**src/rtl/frame_catch_pack.sv**
```systemverilog
// frame_catch_pack
// Hunts SOF,SOF / KIND / LEN / payload / EOF,EOF frames on a W_IN-bit word
// stream, skips K-char idles, checks LEN and the EOF pair, and packs every
// frame word into PACK-lane beats presented on a valid/ready output register.
module frame_catch_pack #(
  parameter int              W_IN     = 16,
  parameter int              PACK     = 4,
  parameter logic [W_IN-1:0] SOF_WORD = 16'hA0AA,
  parameter logic [W_IN-1:0] EOF_WORD = 16'hAAAA,
  parameter logic [W_IN-1:0] PAD_WORD = 16'h0000,
  parameter int              MAX_LEN  = 4096,
  parameter int              CNT_W    = 16
) (
  input  logic                 CLK,
  input  logic                 RST,
  input  logic [W_IN-1:0]      Data_in,
  input  logic                 Char_in,
  output logic [W_IN*PACK-1:0] Data_Out,
  output logic                 Valid_Out,
  input  logic                 Ready_In,
  output logic                 Last_Out,
  output logic                 Err_Out,
  output logic                 Abort_Out,
  output logic [CNT_W-1:0]     Frm_Cnt,
  output logic [CNT_W-1:0]     Err_Cnt,
  output logic [CNT_W-1:0]     Drop_Cnt
);

  localparam int               IDX_W     = $clog2(PACK);
  localparam logic [IDX_W-1:0] LAST_LANE = IDX_W'(PACK - 1);
  localparam logic [31:0]      MAX_LEN_W = 32'(MAX_LEN);

  typedef enum logic [2:0] {
    S_HUNT,
    S_SOF2,
    S_KIND,
    S_LEN,
    S_PAY,
    S_EOF1,
    S_EOF2
  } state_t;

  // Frame parser state
  state_t            state_q, state_d;
  logic [IDX_W-1:0]  lane_idx_q, lane_idx_d;
  logic [W_IN-1:0]   remain_q, remain_d;
  logic              eof_err_q, eof_err_d;

  // Output beat register and status
  logic                 valid_q, valid_d;
  logic [W_IN*PACK-1:0] data_q, data_d;
  logic                 last_q, last_d;
  logic                 err_q, err_d;
  logic                 abort_q, abort_d;
  logic [CNT_W-1:0]     frm_cnt_q, frm_cnt_d;
  logic [CNT_W-1:0]     err_cnt_q, err_cnt_d;
  logic [CNT_W-1:0]     drop_cnt_q, drop_cnt_d;

  // Per-cycle decode results
  logic                 accept;        // current word belongs to the frame
  logic                 beat_done;     // current word closes a beat
  logic                 beat_last;     // closing word is EOF2
  logic                 beat_err;      // EOF pair check failed
  logic                 abort_req;     // LEN out of range
  logic                 drop_partial;  // second SOF missing: forget first SOF
  logic                 overflow;      // beat completes with no room to hold it
  logic                 abort_now;
  logic                 load_beat;
  logic                 clear_lanes;
  logic                 len_too_big;
  logic [W_IN*PACK-1:0] beat_data;

  assign len_too_big = 32'(Data_in) > MAX_LEN_W;

  // Frame parsing, beat completion, abort decisions and next output state
  always_comb begin
    state_d      = state_q;
    lane_idx_d   = lane_idx_q;
    remain_d     = remain_q;
    eof_err_d    = eof_err_q;
    accept       = 1'b0;
    beat_done    = 1'b0;
    beat_last    = 1'b0;
    beat_err     = 1'b0;
    abort_req    = 1'b0;
    drop_partial = 1'b0;

    case (state_q)
      S_HUNT: begin
        // SOF detection deliberately ignores Char_in.
        if (Data_in == SOF_WORD) begin
          accept  = 1'b1;
          state_d = S_SOF2;
        end
      end
      S_SOF2: begin
        if (!Char_in) begin
          if (Data_in == SOF_WORD) begin
            accept  = 1'b1;
            state_d = S_KIND;
          end else begin
            drop_partial = 1'b1;
            state_d      = S_HUNT;
          end
        end
      end
      S_KIND: begin
        if (!Char_in) begin
          accept  = 1'b1;
          state_d = S_LEN;
        end
      end
      S_LEN: begin
        if (!Char_in) begin
          accept   = 1'b1;
          remain_d = Data_in;
          if (len_too_big) begin
            abort_req = 1'b1;
          end else if (Data_in == '0) begin
            state_d = S_EOF1;
          end else begin
            state_d = S_PAY;
          end
        end
      end
      S_PAY: begin
        if (!Char_in) begin
          accept   = 1'b1;
          remain_d = remain_q - W_IN'(1);
          if (remain_q == W_IN'(1)) begin
            state_d = S_EOF1;
          end
        end
      end
      S_EOF1: begin
        if (!Char_in) begin
          accept    = 1'b1;
          eof_err_d = (Data_in != EOF_WORD);
          state_d   = S_EOF2;
        end
      end
      S_EOF2: begin
        if (!Char_in) begin
          accept    = 1'b1;
          beat_last = 1'b1;
          beat_err  = eof_err_q | (Data_in != EOF_WORD);
          state_d   = S_HUNT;
        end
      end
      default: begin
        state_d = S_HUNT;
      end
    endcase

    if (accept) begin
      beat_done  = beat_last | (lane_idx_q == LAST_LANE);
      lane_idx_d = beat_done ? '0 : lane_idx_q + IDX_W'(1);
    end
    if (drop_partial) begin
      lane_idx_d = '0;
    end

    // The held beat can only be replaced if it is empty or leaving now.
    overflow  = beat_done & valid_q & ~Ready_In;
    abort_now = abort_req | overflow;
    if (abort_now) begin
      state_d    = S_HUNT;
      lane_idx_d = '0;
    end

    load_beat   = beat_done & ~abort_now;
    clear_lanes = beat_done | abort_now | drop_partial;

    valid_d = valid_q;
    data_d  = data_q;
    last_d  = last_q;
    err_d   = err_q;
    if (valid_q && Ready_In) begin
      valid_d = 1'b0;
    end
    if (load_beat) begin
      valid_d = 1'b1;
      data_d  = beat_data;
      last_d  = beat_last;
      err_d   = beat_err;
    end

    abort_d    = abort_now;
    frm_cnt_d  = frm_cnt_q + CNT_W'(load_beat & beat_last);
    err_cnt_d  = err_cnt_q + CNT_W'(load_beat & beat_last & beat_err);
    drop_cnt_d = drop_cnt_q + CNT_W'(abort_now);
  end

  // Lane storage: earlier lanes come from the partial buffer, the current
  // word drops straight into its lane, and lanes after it are padding
  // (only reachable on the EOF2 beat).
  genvar gi;
  generate
    for (gi = 0; gi < PACK; gi++) begin : g_lane
      logic [W_IN-1:0] lane_q, lane_d;

      assign beat_data[gi*W_IN +: W_IN] =
        (IDX_W'(gi) <  lane_idx_q) ? lane_q  :
        (IDX_W'(gi) == lane_idx_q) ? Data_in : PAD_WORD;

      // Capture the accepted word into its lane; empty on beat close or abort
      always_comb begin
        lane_d = lane_q;
        if (clear_lanes) begin
          lane_d = '0;
        end else if (accept && (lane_idx_q == IDX_W'(gi))) begin
          lane_d = Data_in;
        end
      end

      // Lane register
      always_ff @(posedge CLK) begin
        if (RST) begin
          lane_q <= '0;
        end else begin
          lane_q <= lane_d;
        end
      end
    end
  endgenerate

  // Parser state, output beat register and status counters
  always_ff @(posedge CLK) begin
    if (RST) begin
      state_q    <= S_HUNT;
      lane_idx_q <= '0;
      remain_q   <= '0;
      eof_err_q  <= 1'b0;
      valid_q    <= 1'b0;
      data_q     <= '0;
      last_q     <= 1'b0;
      err_q      <= 1'b0;
      abort_q    <= 1'b0;
      frm_cnt_q  <= '0;
      err_cnt_q  <= '0;
      drop_cnt_q <= '0;
    end else begin
      state_q    <= state_d;
      lane_idx_q <= lane_idx_d;
      remain_q   <= remain_d;
      eof_err_q  <= eof_err_d;
      valid_q    <= valid_d;
      data_q     <= data_d;
      last_q     <= last_d;
      err_q      <= err_d;
      abort_q    <= abort_d;
      frm_cnt_q  <= frm_cnt_d;
      err_cnt_q  <= err_cnt_d;
      drop_cnt_q <= drop_cnt_d;
    end
  end

  assign Data_Out  = data_q;
  assign Valid_Out = valid_q;
  assign Last_Out  = last_q;
  assign Err_Out   = err_q;
  assign Abort_Out = abort_q;
  assign Frm_Cnt   = frm_cnt_q;
  assign Err_Cnt   = err_cnt_q;
  assign Drop_Cnt  = drop_cnt_q;

endmodule

```
**config.mk**
```make
export PLATFORM = asap7
export DESIGN_NAME = frame_catch_pack
export DESIGN_NICKNAME = d
export VERILOG_FILES = /design/src/rtl/frame_catch_pack.sv
export SDC_FILE = /design/constraint.sdc
export NUM_CORES = 1
export LEC_CHECK = 0
export ABC_CLOCK_PERIOD_IN_PS = 710
export BUFFER_PORTS_ARGS = -buffer_cell BUFx2_ASAP7_75t_R
export CORE_UTILIZATION = 50
export CORNER = WC
export CTS_BUF_LIST = BUFx8_ASAP7_75t_R
export CTS_CLUSTER_SIZE = 16
export DETAILED_ROUTE_END_ITERATION = 10
export PLACE_DENSITY = 0.72
export SYNTH_ARGS = -nofsm -noshare
export SYNTH_HDL_FRONTEND = slang
export SYNTH_SLANG_ARGS = --single-unit
```
**constraint.sdc**
```tcl
# times in ps, capacitances in fF
create_clock -name CLK -period 710 [get_ports CLK]
set_input_delay 106.5 -clock CLK [delete_from_list [all_inputs] [get_ports CLK]]
set_output_delay 106.5 -clock CLK [all_outputs]
set_load 2 [all_outputs]
```
==> flow_summary.ini, run 1 <==
[critical_path]
critPathCaptureType = flop
cp_data_required_time_ps = 775
cp.buffers_inverters = 3
start_kind = flop
reg2regPathDepth = 7
crit_path_max_fanout = 59
crit_chain = INVx2 > AO21x1 > OA31x2 > OR3x2 > BUFx6f > BUFx3 > AOI211x1
critPathKind = flop to flop
cpPeakStageDelay_ps = 136
cp.arrival_ps = 658
slowest_stage = DFFHQNx1
ff2ff_setup_slack_ps = 117
reg2reg_from = state_q[0]$_SDFFE_PP0P_
cpLargestDelayFamily = buffers and inverters
r2r_end = Data_Out[23]$_SDFFE_PP0P_

[yosys]
yosysWarnings = 1
synthTopCellsByArea = DFFHQNx1 (39%), OA211x2 (8.6%), BUFx2 (6.5%)
postSynthCellCount = 1129
syn-mean-instance-area_sq_um = 0.124
synthFlopType = DFFHQNx1
ys_seq_area_frac = 0.388
yosysTopAreaCellShare = 0.388
ys_types = 33
synth-seq-cells = 186
synthArstFlopShare = 0
syn-cell-area_sq_um = 140
synthesis.nets = 1149
synth_top_cell_by_area = DFFHQNx1

[placed_design]
dp_hpwl_mm = 2.01
post-place-ws_ps = 73.1
port_buffers = 135
gp_congestion = 0.575

[routing]
via_per_inst = 7.61
drc_errors = 0
vias = 9797
routed_wl_mm = 2.88
ant_nets = 0
drt_iter0_drc = 224
wl_per_cell_um = 2.24
dr.pass1.iters = 4

[timing]
rsz0062_at_grt = no
finalCritPeriodShare = 0.835
fin_crit_ps = 593
finClkSkew_ps = 7.71
slew_headroom = 0.330
finalHoldViolations = 0
finalSetupViolCount = 0
maxSlewViolCount = 0
finalSetupTns_ps = 0
fmax_mhz = 1690
postLayoutSetupSlackWorst_ps = 117
max_slew.worst_pin.slew_ps = 214

[pwr]
peakVddDrop_v = 0.00162
leakage_nw = 2100
p_per_area_mw_per_mm2 = 2930

[hold_path]
hold_path_class = input port to flop
whs_endpoint = Valid_Out$_SDFFE_PP0P_
hold_path.startpoint = Ready_In
whs_path_depth = 3

[floorplanning]
core_region_area_sq_um = 275
initial_core_util = 0.509
die-area_sq_um = 351
io-pin-count = 136
row_count = 61
die_y_um = 18.7
fp.dieW_um = 18.7

[layout]
finish.net_count = 1175
utilization = 0.540
fill_cells = 1478
area_growth_syn_to_layout_pct = 6.04
multi_input_area_sq_um = 67.3
mostFrequentLayoutCells = DFFHQNx1 (185), BUFx2 (149), INVx1 (147)
final_common_cell = DFFHQNx1
layout-drive-gt1-share = 0.334
antenna_cells = 0
regArea_sq_um = 54.3

[clock_tree]
cts_setup_buffers = 0
cts_root_buf = BUFx8
cts_tree = built
htreeDepth = 4
numCtsBuffers = 17
clk_latency_ps = 94
post_cts_resized = 0
cts_buffer_depth = 2
cts.clk_slew.worst_paths_ps = 28
hold_buffers = 0
clock_sinks = 186

[global_routing]
grt_pass1_vias = 8693
grt_start_max_net_pins = 73
track_usage = 0.0987
grt-ovfl-total = 0
grt_pass1_wl_mm = 4.46

[flow_run]
maxCapViolCount = 0

[run_status]
status = finished, final reports clean
worst max-delay path by stage:
stage               cells after the start                    start                               end  slack [ps]
detailed placement                      8              Data_in[14]         Data_Out[26]$_SDFFE_PP0P_          73
finish                                  7  state_q[0]$_SDFFE_PP0P_         Data_Out[23]$_SDFFE_PP0P_         117
global route                            7  state_q[0]$_SDFFE_PP0P_         Data_Out[26]$_SDFFE_PP0P_         102
global placement                        8              Data_in[14]         Data_Out[26]$_SDFFE_PP0P_          80
floorplan                              11              Data_in[13]  g_lane[0].lane_q[1]$_SDFFE_PP0P_         149
CTS                                     7  state_q[0]$_SDFFE_PP0P_         Data_Out[14]$_SDFFE_PP0P_         127
worst min-delay path: cells and delay by family:
family | cells | cell delay, ps
AOI/OAI and AO/OA | 1 | 37
and+or+nand+nor | 1 | 19
buffers and inverters | 1 | 22
cells in the mapped netlist, types with 11 or more instances:
master,count
NAND2x1,89
INVx1,149
OR2x2,13
OR3x1,54
OR5x1,14
AND3x1,36
AOI21x1,29
AO21x1,85
OAI21x1,15
XNOR2x2,16
OR4x1,25
DFFHQNx1,186
OA211x2,103
NOR2x1,35
AOI211x1,33
AND4x1,11
AND2x2,30
OA21x2,24
BUFx2,125
BUFx3,24
cell families (layout without fill, tap and decap cells):
group	after synthesis	after routing	share of synthesized area
AND/OR/NAND/NOR	318	318	0.208
XOR/XNOR	16	16	0.0183
AO/OA/AOI/OAI	306	306	0.255
buffers and inverters	303	339	0.131
flip-flops	186	186	0.388
routing by layer:
layer | up-vias | global-route usage | routed length (um)
M7 | - | 0 | 0
M6 | 0 | 0 | 0
M5 | 0 | 0.0237 | 96
M4 | 119 | 0.0238 | 261
M3 | 581 | 0.188 | 1340
M2 | 5258 | 0.248 | 1180
M1 | 3839 | - | -
power by group:
part	internal [mW]	switching, mW	total, mW
logic	0.00730	0.0159	0.0247
registers	0.245	0.00151	0.247
clock network	0.0714	0.0913	0.163
sequential cells by signal, summed over array words and instances, names as in the netlist:
name           cells
Last_Out           1
Data_Out          64
state_q            3
remain_q          16
Err_Cnt           16
g_lane.lane_q     48
Abort_Out          1
Frm_Cnt           16
lane_idx_q         2
eof_err_q          1
Valid_Out          1
Err_Out            1
Drop_Cnt          16
metrics by stage:
step	power (mW)	area (sq um)	hold slack, ps	cells
2_1_floorplan	0.275	140	82.5	1129
3_3_place_gp	0.280	144	86.0	1258
3_5_place_dp	0.280	144	85.2	1258
4_1_cts	0.435	148	68.5	1287
5_1_grt	0.443	148	67.8	1287
6_report	0.434	148	70.0	1287
area by class of cell:
type / instances / share of cell area
clock buffer: 17 / 0.0200
clock inverter: 12 / 0.0106
inverter: 150 / 0.0446
multi-input combinational: 640 / 0.454
sequential: 186 / 0.366
tap: 122 / 0.0240
timing repair buffer: 160 / 0.0814
Note: power is estimated with default switching activity, not from simulation.
==> run 2, diff against run 1 <==
- ABC_CLOCK_PERIOD_IN_PS: 710 -> 480
- PLACE_DENSITY: 0.72 -> 0.75
- clock period: 710 -> 480 ps (I/O delays scaled with it)
==> run 2 against run 1 <==
Effect of this change:
- the flow now finishes with violations (setup timing)
- total power increased by 53%
- critical path depth stayed put
- wire length grew 4.6%
- highest routed layer unchanged
- utilization increased by 4.1 points
- die area stayed put
==> flow_summary.ini, run 2 (synthesized netlist as in run 1, its figures left out) <==
[run_status]
status = finished, violations left
violations = setup timing

[floorplanning]
core_region_area_sq_um = 275
die-area_sq_um = 351
io-pin-count = 136
initial_core_util = 0.509
fp.dieW_um = 18.7
die_y_um = 18.7
row_count = 61

[hold_path]
whs_endpoint = Drop_Cnt[13]$_SDFF_PP0_
hold_path.startpoint = RST
hold_path_class = input port to flop
whs_path_depth = 2

[pwr]
power_frac_seq = 0.545
p_per_area_mw_per_mm2 = 4170
peakVddDrop_v = 0.00194
leakage_nw = 2350
clock_power_share = 0.386
p_sw_mw = 0.171
swShare = 0.257
power.internal_mw = 0.492
p_comb_frac = 0.069

[critical_path]
critPathKind = flop to flop
critPathCaptureType = flop
reg2reg_from = state_q[1]$_SDFFE_PP0P_
cpLargestDelayFamily = simple AND/OR/NAND/NOR gates
cp.buffers_inverters = 1
crit_chain = OR2x2 > OR4x1 > OR5x1 > BUFx6f > OR3x1 > XNOR2x2 > AND2x2
r2r_end = Frm_Cnt[10]$_SDFF_PP0_
crit_path_max_fanout = 6
cpPeakStageDelay_ps = 96
cp.arrival_ps = 562
ff2ff_setup_slack_ps = -7
slowest_stage = OR5x1
start_kind = flop
cp_data_required_time_ps = 555
reg2regPathDepth = 7

[timing]
slew_headroom = 0.275
postLayoutSetupSlackWorst_ps = -7.26
finalCritPeriodShare = 1.02
max_slew.worst_pin.slew_ps = 232
finalSetupTns_ps = -166
finalHoldViolations = 0
fin_crit_ps = 487
maxSlewViolCount = 0
finClkSkew_ps = 8.64
finalSetupViolCount = 56
fmax_mhz = 2050
rsz0062_at_grt = yes

[global_routing]
grt_pass1_wl_mm = 4.68
grt_pass1_vias = 9450
track_usage = 0.104
grt-ovfl-total = 0
grt_start_max_net_pins = 70

[clock_tree]
hold_buffers = 0
numCtsBuffers = 17
clk_latency_ps = 96
clock_sinks = 186
cts_tree = built
cts_root_buf = BUFx8
htreeDepth = 4
cts_buffer_depth = 2
cts.clk_slew.worst_paths_ps = 30

[placed_design]
port_buffers = 135
dpl_cell_area_sq_um = 152
gp_congestion = 0.573
post-place-ws_ps = -21.2
dp_hpwl_mm = 2.13
dp.cells = 1353

[layout]
final_common_cell = BUFx2
finish.net_count = 1286
layout-drive-gt1-share = 0.396
largest_register_ffs = 64
area_growth_syn_to_layout_pct = 14.2
fill_cells = 1450
mostFrequentLayoutCells = BUFx2 (228), DFFHQNx1 (185), INVx1 (147)
final_cell_area_sq_um = 160
utilization = 0.581
multi_input_area_sq_um = 67.4
antenna_cells = 0
regArea_sq_um = 54.3
final_cells = 1401

[routing]
via_per_inst = 7.39
drc_errors = 0
vias = 10300
dr.pass1.iters = 4
ant_nets = 0
drt_iter0_drc = 201
wl_per_cell_um = 2.15
routed_wl_mm = 3.02

[flow_run]
maxCapViolCount = 0
run 2: changes by cell type in the layout (fill, tap and decap cells not counted), sizes merged:
cell     change
INV          -1
BUF        +112
CKINVDC      +3
run 2: how the worst max path moves through the flow:
stage | from | end | cells after the start
floorplan | state_q[2]$_SDFFE_PP0P_ | Frm_Cnt[14]$_SDFF_PP0_ | 7
global placement | Char_in | Frm_Cnt[8]$_SDFF_PP0_ | 8
detailed placement | Data_in[4] | Data_Out[24]$_SDFFE_PP0P_ | 8
CTS | state_q[1]$_SDFFE_PP0P_ | g_lane[1].lane_q[6]$_SDFFE_PP0P_ | 9
global route | state_q[1]$_SDFFE_PP0P_ | g_lane[0].lane_q[14]$_SDFFE_PP0P_ | 9
finish | state_q[1]$_SDFFE_PP0P_ | Frm_Cnt[10]$_SDFF_PP0_ | 7
run 2: power groups by stage:
stage | Sequential [mW] | Clock [mW] | Combinational (mW)
2_1_floorplan | 0.376 | 0 | 0.0321
3_3_place_gp | 0.376 | 0 | 0.0450
3_5_place_dp | 0.376 | 0 | 0.0449
4_1_cts | 0.363 | 0.258 | 0.0450
5_1_grt | 0.362 | 0.269 | 0.0479
6_report | 0.363 | 0.257 | 0.0458
run 2: cell type report:
type / instances / share of cell area
Multi-Input combinational cell: 640 / 0.422
Sequential cell: 186 / 0.340
Timing Repair Buffer: 271 / 0.140
Inverter: 150 / 0.0415
Tap cell: 122 / 0.0223
Clock buffer: 18 / 0.0197
Clock inverter: 14 / 0.0152
run 2: through the flow:
stage	hold WS, ps	power (mW)
5_1_grt	5.16	0.679
2_1_floorplan	82.5	0.408
3_5_place_dp	84.7	0.421
3_3_place_gp	86.0	0.421
6_report	12.7	0.665
4_1_cts	12.1	0.666
run 2: repair_timing:
item | 4_1_cts | 5_1_grt
endpoints found under the setup margin | 90 | 120
resized for setup | 4 | 16
pin swaps | 5 | 12
setup buffers | 6 | 8
hold endpoints to repair | 0 | 0
cloned | 1 | 1
run 2: worst reg2reg max path: stages, from the launching register on:
cell and delay, ps:
DFFHQNx1 90, OR2x2 45, OR4x1 71, OR5x1 97
BUFx6f 40, OR3x1 51, XNOR2x2 46, AND2x2 28
run 2: layer usage:
| metal | track usage | vias up | wire, um | share of wire |
|---|---|---|---|---|
| M4 | 0.0260 | 116 | 308 | 0.10 |
| M6 | 0 | 0 | 0 | 0 |
| M1 | - | 4064 | - | - |
| M7 | 0 | - | 0 | 0 |
| M3 | 0.203 | 635 | 1450 | 0.48 |
| M5 | 0.0271 | 0 | 97 | 0.032 |
| M2 | 0.250 | 5533 | 1160 | 0.39 |
==> run 3, diff against run 2 <==
- CORE_ASPECT_RATIO: default -> 0.8
==> run 3 against run 2 <==
Effect of this change:
- the run still ends with setup timing unresolved
- utilization is 0.46 points lower
- first-iteration DRC count is 57% higher
- sequential cell count stayed put
- sequential power hardly changed
- sequential share of layout area hardly changed
- clock-buffer cell count is 4 higher
- die area is 0.13% higher
- register-to-register slack hardly changed
- wire length is 3.0% higher
- via count is 0.70% higher
==> flow_summary.ini, run 3 (synthesized netlist as in run 1, its figures left out) <==
[run_status]
status = finished, violations left
violations = setup timing

[critical_path]
cp.arrival_ps = 553
ff2ff_setup_slack_ps = -7
crit_chain = BUFx6f > AO21x1 > AO21x1 > OA31x2 > OR3x2 > BUFx6f > BUFx12f > OR3x1 > AOI21x1
path_depth = 9
r2r_end = Data_Out[61]$_SDFFE_PP0P_
critPathKind = flop to flop
cp.buffers_inverters = 3
slowest_stage = DFFHQNx1
cpPeakStageDelay_ps = 88
start_kind = flop
reg2regPathDepth = 9
cp_data_required_time_ps = 546
reg2reg_from = state_q[1]$_SDFFE_PP0P_
cpLargestDelayFamily = compound AO/OA/AOI/OAI gates
crit_path_max_fanout = 8
critPathCaptureType = flop

[clock_tree]
numCtsBuffers = 17
clock_sinks = 186
cts_root_buf = BUFx8
cts.clk_slew.worst_paths_ps = 28
cts_buffer_depth = 2
htreeDepth = 4
cts_tree = built
hold_buffers = 0
clk_latency_ps = 94

[floorplanning]
die-area_sq_um = 351
die_y_um = 17.0
io-pin-count = 136
fp.dieW_um = 20.7
row_count = 55
core_region_area_sq_um = 277
initial_core_util = 0.506

[layout]
antenna_cells = 0
mostFrequentLayoutCells = BUFx2 (213), DFFHQNx1 (185), INVx1 (147)
largest_register_ffs = 64
finish.net_count = 1281
final_cell_area_sq_um = 160
layout-drive-gt1-share = 0.394
final_cells = 1384
area_growth_syn_to_layout_pct = 14.0
final_common_cell = BUFx2

[timing]
finalHoldViolations = 0
finClkSkew_ps = 6.56
slew_headroom = 0.407
max_slew.worst_pin.slew_ps = 190
fmax_mhz = 2050
finalSetupViolCount = 28
maxSlewViolCount = 0
postLayoutSetupSlackWorst_ps = -6.85
rsz0062_at_grt = yes
fin_crit_ps = 487
finalCritPeriodShare = 1.01

[placed_design]
port_buffers = 135
gp_congestion = 0.589
dp.cells = 1333
dp_hpwl_mm = 2.17
dpl_cell_area_sq_um = 151

[pwr]
clock_power_share = 0.385
power.internal_mw = 0.509
p_comb_frac = 0.072
p_per_area_mw_per_mm2 = 4190
leakage_nw = 2410
peakVddDrop_v = 0.00184
p_sw_mw = 0.157
power_frac_seq = 0.543
swShare = 0.235

[routing]
drt_iter0_drc = 315
ant_nets = 0
drc_errors = 0
dr.pass1.iters = 4
routed_wl_mm = 3.11
vias = 10400
wl_per_cell_um = 2.25
via_per_inst = 7.53

[flow_run]
maxCapViolCount = 0

[hold_path]
whs_endpoint = Err_Cnt[13]$_SDFF_PP0_
hold_path.startpoint = RST
whs_path_depth = 2
hold_path_class = input port to flop

[global_routing]
grt_start_max_net_pins = 70
grt_pass1_wl_mm = 4.66
track_usage = 0.103
grt_pass1_vias = 9093
grt-ovfl-total = 0
-- run 3: power groups by stage --
stage	registers (mW)	clock network, mW	logic (mW)
after detailed placement	0.376	0	0.0458
after global placement	0.376	0	0.0458
after CTS	0.363	0.258	0.0459
final	0.363	0.257	0.0478
after global routing	0.363	0.269	0.0497
after floorplan	0.376	0	0.0321
-- run 3: layout make-up --
cell class / count / area (sq um)
Clock buffer: 22 / 3.85
Clock inverter: 10 / 0.802
Fill cell: 1396 / 117
Inverter: 150 / 6.63
Multi-Input combinational cell: 640 / 67.5
Sequential cell: 186 / 54.3
Tap cell: 110 / 3.21
Timing Repair Buffer: 266 / 23.3
-- run 3: timing repair --
item,CTS,global route
setup endpoints to repair,58,117
resized for setup,3,27
gates cloned,0,4
pin swaps,2,18
setup buffers,0,15
-- run 3: worst max path at each step --
stage / startpoint / end / slack [ps]
6_report: state_q[1]$_SDFFE_PP0P_ / Data_Out[61]$_SDFFE_PP0P_ / -7
5_1_grt: state_q[1]$_SDFFE_PP0P_ / Data_Out[58]$_SDFFE_PP0P_ / -15
4_1_cts: state_q[1]$_SDFFE_PP0P_ / Data_Out[36]$_SDFFE_PP0P_ / -3
3_5_place_dp: Data_in[14] / g_lane[1].lane_q[2]$_SDFFE_PP0P_ / -24
3_3_place_gp: Data_in[14] / g_lane[1].lane_q[0]$_SDFFE_PP0P_ / -20
2_1_floorplan: state_q[2]$_SDFFE_PP0P_ / Frm_Cnt[14]$_SDFF_PP0_ / -26
-- run 3: metrics by stage --
| stage | hold slack [ps] | utilization | setup TNS, ps | power (mW) | setup WS [ps] |
|---|---|---|---|---|---|
| final | 28.1 | 0.577 | -71.9 | 0.668 | -6.85 |
| after detailed placement | 85.0 | 0.547 | -1872 | 0.422 | -24.2 |
| after CTS | 24.7 | 0.565 | -8.02 | 0.667 | -2.52 |
| after floorplan | 82.5 | - | -681 | 0.408 | -26.4 |
| after global placement | 85.6 | 0.547 | -1483 | 0.422 | -20.2 |
| after global routing | 24.9 | 0.577 | -736 | 0.682 | -15.3 |
-- run 3: routing by layer --
| layer | wire (um) | up-vias | global-route usage |
|---|---|---|---|
| M3 | 1410 | 715 | 0.189 |
| M6 | 0 | 0 | 0 |
| M1 | - | 4053 | - |
| M7 | 0 | - | 0 |
| M4 | 389 | 75 | 0.0338 |
| M2 | 1250 | 5577 | 0.264 |
| M5 | 60 | 0 | 0.0205 |
